--- src/rtl/control_unit_pkg.sv ---
// Shared definitions for the control unit of the 16-bit rudimentary machine:
// state codes, opcode classes, ALU functions, branch condition codes and
// register-file read-select codes.
package control_unit_pkg;

  typedef enum logic [2:0] {
    StIdle   = 3'd0,
    StFetch  = 3'd1,
    StDecode = 3'd2,
    StAlu    = 3'd3,
    StLoad   = 3'd4,
    StStore  = 3'd5,
    StBranch = 3'd6,
    StHalt   = 3'd7
  } state_e;

  // Opcode classes, IR[15:14]
  localparam logic [1:0] OpcLoad   = 2'b00;
  localparam logic [1:0] OpcStore  = 2'b01;
  localparam logic [1:0] OpcBranch = 2'b10;
  localparam logic [1:0] OpcAlu    = 2'b11;

  // ALU functions, IR[2:0]
  localparam logic [2:0] FnAddi = 3'b000;
  localparam logic [2:0] FnSubi = 3'b001;
  localparam logic [2:0] FnIll0 = 3'b010;
  localparam logic [2:0] FnIll1 = 3'b011;
  localparam logic [2:0] FnAdd  = 3'b100;
  localparam logic [2:0] FnSub  = 3'b101;
  localparam logic [2:0] FnAsr  = 3'b110;
  localparam logic [2:0] FnAnd  = 3'b111;

  // Branch conditions, IR[13:11]
  localparam logic [2:0] CondAlways = 3'b000;
  localparam logic [2:0] CondZ      = 3'b001;
  localparam logic [2:0] CondN      = 3'b010;
  localparam logic [2:0] CondNz     = 3'b011;
  localparam logic [2:0] CondNever  = 3'b100;
  localparam logic [2:0] CondNotZ   = 3'b101;
  localparam logic [2:0] CondNotN   = 3'b110;
  localparam logic [2:0] CondPos    = 3'b111;

  // Register-file read select: Rd = IR[13:11], Ri = IR[10:8], Rf2 = IR[7:5]
  localparam logic [1:0] SelRd  = 2'b00;
  localparam logic [1:0] SelRi  = 2'b01;
  localparam logic [1:0] SelRf2 = 2'b10;

  function automatic logic is_illegal_func(input logic [2:0] fn);
    return (fn == FnIll0) || (fn == FnIll1);
  endfunction

endpackage

--- src/rtl/control_unit_branch_cond.sv ---
// Branch condition evaluator (purely combinational).
// Ports:
//   cond_i    branch condition code, IR[13:11]
//   flag_z_i  zero flag
//   flag_n_i  negative flag
//   taken_o   1 = branch is taken
module control_unit_branch_cond
  import control_unit_pkg::*;
(
  input  logic [2:0] cond_i,
  input  logic       flag_z_i,
  input  logic       flag_n_i,
  output logic       taken_o
);

  always_comb begin
    taken_o = 1'b0;
    unique case (cond_i)
      CondAlways: taken_o = 1'b1;
      CondZ:      taken_o = flag_z_i;
      CondN:      taken_o = flag_n_i;
      CondNz:     taken_o = flag_n_i | flag_z_i;
      CondNever:  taken_o = 1'b0;
      CondNotZ:   taken_o = ~flag_z_i;
      CondNotN:   taken_o = ~flag_n_i;
      CondPos:    taken_o = ~flag_n_i & ~flag_z_i;
    endcase
  end

endmodule

--- src/rtl/control_unit.sv ---
// Multi-cycle fetch/decode/execute sequencer for the 16-bit rudimentary machine.
// Drives the register-file read select, write enable, IR/PC/RA/A latch loads,
// ALU function and the memory request/acknowledge handshake.
// Ports:
//   clk, rst_n          clock, synchronous active-low reset
//   run                 execute enable, sampled in IDLE and at instruction end
//   ir, flag_z, flag_n  instruction register and condition flags
//   mem_ack             memory completes the current request this cycle
//   mem_req/mem_we/sel_addr          memory request, write, address select (0 PC, 1 RA)
//   ld_ir/ld_pc/sel_pc/ld_ra/ld_a    datapath latch controls
//   sel_Rf/Erd/sel_regin/sel_imm     register file and ALU operand controls
//   alu_op/ld_flags                  ALU function and flag update
//   illegal             sticky illegal-instruction indicator
//   state_o             current state (debug)
module control_unit
  import control_unit_pkg::*;
#(
  parameter int unsigned IW  = 16,
  parameter int unsigned OPW = 3
) (
  input  logic           clk,
  input  logic           rst_n,
  input  logic           run,
  input  logic [IW-1:0]  ir,
  input  logic           flag_z,
  input  logic           flag_n,
  input  logic           mem_ack,
  output logic           mem_req,
  output logic           mem_we,
  output logic           sel_addr,
  output logic           ld_ir,
  output logic           ld_pc,
  output logic           sel_pc,
  output logic           ld_ra,
  output logic           ld_a,
  output logic [1:0]     sel_Rf,
  output logic           Erd,
  output logic           sel_regin,
  output logic           sel_imm,
  output logic [OPW-1:0] alu_op,
  output logic           ld_flags,
  output logic           illegal,
  output logic [2:0]     state_o
);

  state_e state_q, state_d;
  logic   illegal_q, illegal_d;
  logic   taken;
  state_e end_state;

  // IR[10:3] feed the datapath directly; the sequencer never looks at them.
  logic unused_ir;
  assign unused_ir = ^ir[10:3];

  control_unit_branch_cond u_branch_cond (
    .cond_i   (ir[13:11]),
    .flag_z_i (flag_z),
    .flag_n_i (flag_n),
    .taken_o  (taken)
  );

  // Instruction boundary: run decides whether to fetch again or park.
  assign end_state = run ? StFetch : StIdle;

  always_ff @(posedge clk) begin
    if (!rst_n) begin
      state_q   <= StIdle;
      illegal_q <= 1'b0;
    end else begin
      state_q   <= state_d;
      illegal_q <= illegal_d;
    end
  end

  always_comb begin
    state_d   = state_q;
    illegal_d = illegal_q;
    mem_req   = 1'b0;
    mem_we    = 1'b0;
    sel_addr  = 1'b0;
    ld_ir     = 1'b0;
    ld_pc     = 1'b0;
    sel_pc    = 1'b0;
    ld_ra     = 1'b0;
    ld_a      = 1'b0;
    sel_Rf    = SelRd;
    Erd       = 1'b0;
    sel_regin = 1'b0;
    sel_imm   = 1'b0;
    alu_op    = '0;
    ld_flags  = 1'b0;

    unique case (state_q)
      StIdle: begin
        if (run) state_d = StFetch;
      end
      StFetch: begin
        mem_req = 1'b1;
        // PC+1 is taken in the same cycle the instruction word arrives.
        if (mem_ack) begin
          ld_ir   = 1'b1;
          ld_pc   = 1'b1;
          state_d = StDecode;
        end
      end
      StDecode: begin
        // Read Ri once: it feeds both the RA address adder and operand A.
        sel_Rf = SelRi;
        ld_ra  = 1'b1;
        ld_a   = 1'b1;
        unique case (ir[15:14])
          OpcLoad:   state_d = StLoad;
          OpcStore:  state_d = StStore;
          OpcBranch: state_d = StBranch;
          OpcAlu: begin
            if (is_illegal_func(ir[2:0])) begin
              state_d   = StHalt;
              illegal_d = 1'b1;
            end else begin
              state_d = StAlu;
            end
          end
        endcase
      end
      StAlu: begin
        alu_op    = ir[OPW-1:0];
        Erd       = 1'b1;
        sel_regin = 1'b1;
        ld_flags  = 1'b1;
        if (ir[2]) begin
          sel_Rf = SelRf2;
        end else begin
          sel_Rf  = SelRd;
          sel_imm = 1'b1;
        end
        state_d = end_state;
      end
      StLoad: begin
        mem_req  = 1'b1;
        sel_addr = 1'b1;
        if (mem_ack) begin
          Erd      = 1'b1;
          ld_flags = 1'b1;
          state_d  = end_state;
        end
      end
      StStore: begin
        mem_req  = 1'b1;
        mem_we   = 1'b1;
        sel_addr = 1'b1;
        sel_Rf   = SelRd;
        if (mem_ack) state_d = end_state;
      end
      StBranch: begin
        ld_pc   = taken;
        sel_pc  = taken;
        state_d = end_state;
      end
      StHalt: begin
        state_d = StHalt;
      end
    endcase
  end

  assign illegal = illegal_q;
  assign state_o = state_q;

endmodule

--- config.mk ---
export PLATFORM = asap7
export DESIGN_NAME = control_unit
export DESIGN_NICKNAME = d
export VERILOG_FILES = /design/src/rtl/control_unit_pkg.sv /design/src/rtl/control_unit_branch_cond.sv /design/src/rtl/control_unit.sv
export SDC_FILE = /design/constraint.sdc
export NUM_CORES = 1
export LEC_CHECK = 0
export BUFFER_PORTS_ARGS = -buffer_cell BUFx2_ASAP7_75t_R
export CELL_PAD_IN_SITES_DETAIL_PLACEMENT = 1
export CELL_PAD_IN_SITES_GLOBAL_PLACEMENT = 1
export CORE_MARGIN = 1
export CORE_UTILIZATION = 28
export CORNER = TC
export DETAILED_ROUTE_END_ITERATION = 16
export GPL_ROUTABILITY_DRIVEN = 0
export PLACE_DENSITY_LB_ADDON = 0.3
export SYNTH_ARGS = -nofsm -noshare
export SYNTH_HDL_FRONTEND = slang
export SYNTH_SLANG_ARGS = --single-unit
--- constraint.sdc ---
# times in ps, capacitances in fF
create_clock -name clk -period 490 [get_ports clk]
set_input_delay 24.5 -clock clk [delete_from_list [all_inputs] [get_ports clk]]
set_output_delay 24.5 -clock clk [all_outputs]
set_load 5 [all_outputs]
==> reports/results.tsv, run 1 <==
stage	metric	value	unit
synthesis	Mapped Area	6.42	um2
synthesis	leading area contributor after synthesis	DFFHQNx1	
power_and_ir_drop	Lkg Pwr	9.22	nW
floorplanning	Die Footprint	46.0	um2
sta	Slew HR	65.9	%
worst_hold_path	Hold Crit Class	input pin to flop	
sta	final hold violations	0	
sta	min cycle time layout	284	ps
synthesis	#FFs+latches synth	4	
final_layout	fraction of layout cells with a size suffix above 1	64.4	%
synthesis	Avg Cell Area, Syn	0.111	um2
placement	Post-DP Area	9.14	um2
drt	# DRC	0	
drt	Iter 0 DRT Violations	19	
critical_path	Data required, critical path	466	ps
final_layout	nets	111	
placement	pre-CTS WS	241	ps
floorplanning	IO Pins	43	
clock_network	H-tree depth	1	
clock_network	CTS clk-pin slew, worst paths	10	ps
drt	Pre-antenna DRT Iters	2	
critical_path	CP cell instances	NOR2x1 -> AND2x4 -> OR2x2 -> BUFx2	
critical_path	CP top delay family	simple AND/OR/NAND/NOR gates	
global_route	Global Route Usage Sum	4.88	%
clock_network	post-CTS sizing	0	
drt	ANT nets after route	0	
critical_path	CP Capture Type	primary output	
final_layout	antenna cell count	0	
synthesis	Synth Instances	58	
clock_network	Clock Latency Late Sink	34	ps
clock_network	CTS Sinks	4	
job	Max-Cap Viols	0	
sta	Max Transition Viols Final	0	
placement	Port Buf Inserts	34	
floorplanning	# rows	17	
drt	vias per cell	5.28	
final_layout	Layout Utilization	42.9	%
critical_path	CP Class	flop to primary output	
sta	Post-Route Setup TNS	0	ps
placement	hpwl dp	143	um
drt	M4 wire length	29	um
final_layout	Synth-to-Final Area Change	45.9	%
sta	Worst Skew	1.01	ps
drt	wire per inst	1.37	um
global_route	vias in the first global route	672	
floorplanning	initial core utilization	29.4	%
sta	Least-Margin Pin Slew	109	ps
sta	setup slack after layout	206	ps
sta	Fmax achieved	3520	MHz
drt	routed wire length	166	um
sta	post-route clock period utilization	58.0	%
synthesis	sequential element share of the synthesized area	18.2	%
critical_path	Critical Path AT	259	ps
floorplanning	Die Wd	6.79	um
synthesis	synth top area cells	DFFHQNx1, AND3x1, BUFx2	
clock_network	CTS Root Cell	BUFx2	
global_route	largest net degree at the start of global routing	12	
synthesis	synth unique cells	26	
synthesis	area fraction of the dominant cell type after synthesis	18.2	%
drt	uppermost layer routed	M5	
final_layout	most common cell after layout, fill and taps aside	BUFx2	
synthesis	net count after synthesis	80	
clock_network	hold_buf cts	0	
sta	Final setup viols	0	
synthesis	YS warnings	1	
critical_path	WP buf/inv	1	
global_route	first-pass GRT wire length	277	um
clock_network	clock buffer count from CTS	3	
critical_path	crit path max fanout	11	
final_layout	post-route cell area	9.36	um2
critical_path	startpoint types	flop	
floorplanning	Die Height	6.79	um
drt	wire length on M2	56	um
critical_path	CP max-delay cell	DFFHQNx1	
power_and_ir_drop	IR drop worst, VDD	1.48	mV
power_and_ir_drop	pwr/cell area	5710	nW/um2
power_and_ir_drop	total power	0.0535	mW
floorplanning	Core ar.	21.8	um2
clock_network	CTS tree	done	
drt	vias	639	
clock_network	Setup Buffers After CTS	0	
final_layout	most frequent cells in the layout	BUFx2, AND3x1, INVx1, AND2x2, DFFHQNx1	
drt	M3 WL post-DR	69	um
sta	RSZ-0062 raised after global routing	no	
critical_path	worst stage delay on the critical path	95	ps
outcome	status	complete, no violations	
clock_network	clock tree buffer depth	2	
global_route	total gr overflow	0	
-- cell type report --
type,instances,area (um2)
clock buffer,3,0.219
tap,34,0.991
multi-input combinational,39,4.11
sequential,4,1.17
timing repair buffer,34,2.48
inverter,7,0.394
fill,168,12.5
-- worst paths after layout --
| kind | to | start | depth (start not counted) | slack (ps) |
|---|---|---|---|---|
| min | illegal | rst_n | 2 | 13 |
| max reg2reg | state_o[0] | state_o[1] | 4 | 256 |
| min reg2reg | illegal | illegal | 2 | 69 |
| max | ld_flags | state_o[1] | 4 | 206 |
-- synth_stat cells --
cell type / count
INVx1: 4
DFFHQNx1: 4
BUFx6f: 1
OAI21x1: 2
INVx3: 3
AND4x1: 2
XNOR2x2: 2
AND3x1: 7
AND2x2: 4
OA21x2: 2
AND4x2: 1
AND5x1: 1
BUFx2: 5
AOI21x1: 1
OA211x2: 2
AOI22x1: 1
BUFx4f: 2
AND2x4: 1
NOR2x2: 1
OR3x1: 1
AO32x1: 2
AO21x1: 3
NOR2x1: 2
NAND2x2: 1
NAND2x1: 1
OR2x2: 2
-- report_power, final --
| group | switching (mW) | internal, mW |
|---|---|---|
| clock | 0.00380 | 0.00615 |
| sequential | 0.00350 | 0.0116 |
| combinational | 0.0162 | 0.0122 |
| total | 0.0235 | 0.0300 |
-- sequential cells by signal, indices dropped and copies added (netlist names) --
register	cells
state_o	3
illegal	1
-- metrics by stage --
step                      hold WS [ps]  std cells
after CTS                         13.2        121
final                             13.5        121
after detailed placement          50.2        118
after global routing              13.3        121
after global placement            49.9        118
after floorplan                   27.6         58
-- routing by layer --
| layer | track usage, % | vias up |
|---|---|---|
| M5 | 2.46 | 0 |
| M1 | - | 254 |
| M2 | 9.25 | 318 |
| M6 | 0 | 0 |
| M3 | 8.51 | 49 |
| M7 | 0 | - |
| M4 | 4.04 | 18 |
-- cell families (layout without fill, tap and decap cells) --
logic type / Yosys count / after routing / synth area share [%]
DFF: 4 / 4 / 18.2
xor gates and xnor gates: 2 / 2 / 5.00
buffers and inverters: 15 / 44 / 17.7
AOI/OAI and AO/OA: 13 / 13 / 22.3
and+or+nand+nor: 24 / 24 / 36.8
Note: power is estimated with default switching activity, not from simulation.
==> inputs of run 2 (changes only) <==
--- a/config.mk
+++ b/config.mk
@@ -5,9 +5,11 @@
 export SDC_FILE = /design/constraint.sdc
 export NUM_CORES = 1
 export LEC_CHECK = 0
+export ABC_AREA = 1
 export BUFFER_PORTS_ARGS = -buffer_cell BUFx2_ASAP7_75t_R
 export CELL_PAD_IN_SITES_DETAIL_PLACEMENT = 1
 export CELL_PAD_IN_SITES_GLOBAL_PLACEMENT = 1
+export CORE_ASPECT_RATIO = 0.6
 export CORE_MARGIN = 1
 export CORE_UTILIZATION = 28
 export CORNER = TC
==> constraint.sdc (replaced) <==
# times in ps, capacitances in fF
create_clock -name clk -period 272 [get_ports clk]
set_input_delay 13.6 -clock clk [delete_from_list [all_inputs] [get_ports clk]]
set_output_delay 13.6 -clock clk [all_outputs]
set_load 5 [all_outputs]
==> run 2 against run 1 <==
Against the previous run: synthesized cell count grew 28%; worst setup slack lost 190 ps; non-clock buffer count grew 3; total power grew to 2.6 times the previous value; synthesized area grew 20%; clock power grew 81%; register-to-register slack lost 200 ps; die area grew 15%; sequential power grew 87%; via count grew 14%; cell count grew 12%; first-iteration DRC count shrank 100%; critical path type unchanged; largest power group unchanged.
==> reports/results.tsv, run 2 <==
stage	metric	value	unit
outcome	status	complete, no violations	
clock_network	clock buffer count from CTS	3	
final_layout	nets	131	
drt	vias per cell	5.38	
floorplanning	Die Wd	8.76	um
floorplanning	Core ar.	25.3	um2
floorplanning	Die Height	6.05	um
final_layout	antenna cell count	0	
sta	post-route clock period utilization	92.9	%
placement	hpwl dp	175	um
critical_path	CP Depth	3	
job	Max-Cap Viols	0	
sta	Post-Route Setup TNS	0	ps
clock_network	CTS clk-pin slew, worst paths	10	ps
clock_network	CTS Root Cell	BUFx2	
sta	setup slack after layout	19.3	ps
clock_network	CTS tree	done	
final_layout	post-route insts no fill	135	
placement	pre-CTS WS	51.9	ps
synthesis	#FFs+latches synth	4	
critical_path	crit path max fanout	7	
drt	ANT nets after route	0	
critical_path	CP Capture Type	primary output	
drt	wire per inst	1.44	um
critical_path	r2r worst-path depth	6	
final_layout	Layout Utilization	42.5	%
drt	# DRC	0	
critical_path	worst stage delay on the critical path	81	ps
power_and_ir_drop	Lkg Pwr	9.63	nW
final_layout	number of flip-flops under the largest register name	3	
final_layout	post-route cell area	10.7	um2
global_route	first-pass GRT wire length	318	um
power_and_ir_drop	IR drop worst, VDD	1.87	mV
final_layout	Synth-to-Final Area Change	40.1	%
sta	min cycle time layout	253	ps
sta	Fmax achieved	3960	MHz
global_route	largest net degree at the start of global routing	11	
clock_network	CTS Sinks	4	
synthesis	sequential element share of the synthesized area	15.2	%
final_layout	Reg area	1.17	um2
critical_path	Critical Path AT	239	ps
floorplanning	Die Footprint	53.0	um2
floorplanning	initial core utilization	30.3	%
sta	Least-Margin Pin Slew	77.6	ps
floorplanning	IO Pins	43	
global_route	vias in the first global route	790	
global_route	total gr overflow	0	
final_layout	multi-input logic area	5.18	um2
clock_network	Clock Latency Late Sink	34	ps
power_and_ir_drop	pwr/cell area	13100	nW/um2
clock_network	H-tree depth	1	
critical_path	CP max-delay cell	DFFHQNx1	
sta	Max Transition Viols Final	0	
sta	Worst Skew	1.09	ps
synthesis	area fraction of the dominant cell type after synthesis	15.2	%
synthesis	synth top area cells	DFFHQNx1, NAND2x1, NOR2x1	
clock_network	hold_buf cts	0	
final_layout	# fillers	196	
clock_network	post-CTS sizing	0	
final_layout	fraction of layout cells with a size suffix above 1	47.7	%
final_layout	most frequent cells in the layout	BUFx2, NOR2x1, NAND2x1, INVx1	
drt	Pre-antenna DRT Iters	1	
drt	routed wire length	195	um
global_route	Global Route Usage Sum	4.77	%
final_layout	most common cell after layout, fill and taps aside	BUFx2	
critical_path	CP cell instances	NOR2x1 -> AO32x1 -> BUFx2	
clock_network	clock tree buffer depth	2	
placement	Post-DP Area	10.5	um2
synthesis	Mapped Area	7.67	um2
synthesis	most common flop cell mapped by yosys	DFFHQNx1	
critical_path	CP top delay family	flip-flops	
placement	Post-Place Cells	132	
critical_path	CP Class	flop to primary output	
sta	Slew HR	75.8	%
worst_hold_path	Hold Crit Depth	3	
sta	Final setup viols	0	
sta	final hold violations	0	
floorplanning	# rows	14	
clock_network	Setup Buffers After CTS	0	
sta	RSZ-0062 raised after global routing	no	
synthesis	FFs w/ async S/R, synth	0	%
critical_path	startpoint types	flop	
critical_path	Data required, critical path	258	ps
synthesis	Commonest cells post-synth	NAND2x1, NOR2x1, INVx1	
synthesis	net count after synthesis	96	
synthesis	YS warnings	1	
synthesis	synth unique cells	20	
drt	vias	726	
synthesis	Synth Instances	74	
worst_hold_path	Hold Crit Class	input pin to flop	
placement	Port Buf Inserts	34	
drt	Iter 0 DRT Violations	0	
synthesis	Avg Cell Area, Syn	0.104	um2
synthesis	leading area contributor after synthesis	DFFHQNx1	
critical_path	WP buf/inv	1	
run 2: cell count changes in the layout (fill, tap and decap cells not counted), sizes merged, moves of 3 or more:
cell | before | now
INV | 7 | 13
NOR2 | 3 | 13
NAND2 | 2 | 12
BUF | 37 | 40
AOI21 | 1 | 4
AND4 | 3 | 0
OAI21 | 2 | 5
run 2: metal layers:
| layer | up-vias | wire length, um | global-route usage [%] |
|---|---|---|---|
| M1 | 295 | - | - |
| M2 | 361 | 79 | 9.64 |
| M3 | 51 | 81 | 8.89 |
| M4 | 19 | 22 | 2.94 |
| M5 | 0 | 11 | 1.92 |
| M6 | 0 | 0 | 0 |
| M7 | - | 0 | 0 |
run 2: power breakdown:
group          internal (mW)  total [mW]  switching, mW
Sequential            0.0228      0.0283        0.00548
Combinational         0.0314      0.0942         0.0628
Clock                 0.0111      0.0180        0.00691
Total                 0.0653       0.141         0.0752
run 2: worst min-delay path, cell delays in order:
cell and delay [ps]:
BUFx2 17, NAND2x1 11, NOR2x1 8
run 2: layout make-up:
cell class	count	share of cell area (%)
Clock buffer	3	2.04
Timing Repair Buffer	37	25.5
Sequential cell	4	10.9
Multi-Input combinational cell	50	48.2
Inverter	13	5.83
Tap cell	28	7.60
run 2: cell families after synthesis:
logic type | after synthesis | synth area share [%]
compound gates | 13 | 20.9
simple gates | 37 | 46.6
buf+inv | 20 | 17.3
flops | 4 | 15.2
run 2: final timing paths:
| kind | from | end | slack, ps |
|---|---|---|---|
| worst max-delay path | state_o[0] | ld_flags | 19 |
| worst min-delay path | rst_n | state_o[0] | 4 |
| worst max register to register | state_o[0] | state_o[0] | 56 |
| worst min register to register | illegal | illegal | 54 |
run 2: through the flow:
step                total power [mW]  hold WS [ps]
floorplan                      0.106          20.5
global placement               0.123          40.7
detailed placement             0.124          41.2
CTS                            0.142          3.71
global route                   0.147          3.79
finish                         0.141          3.95
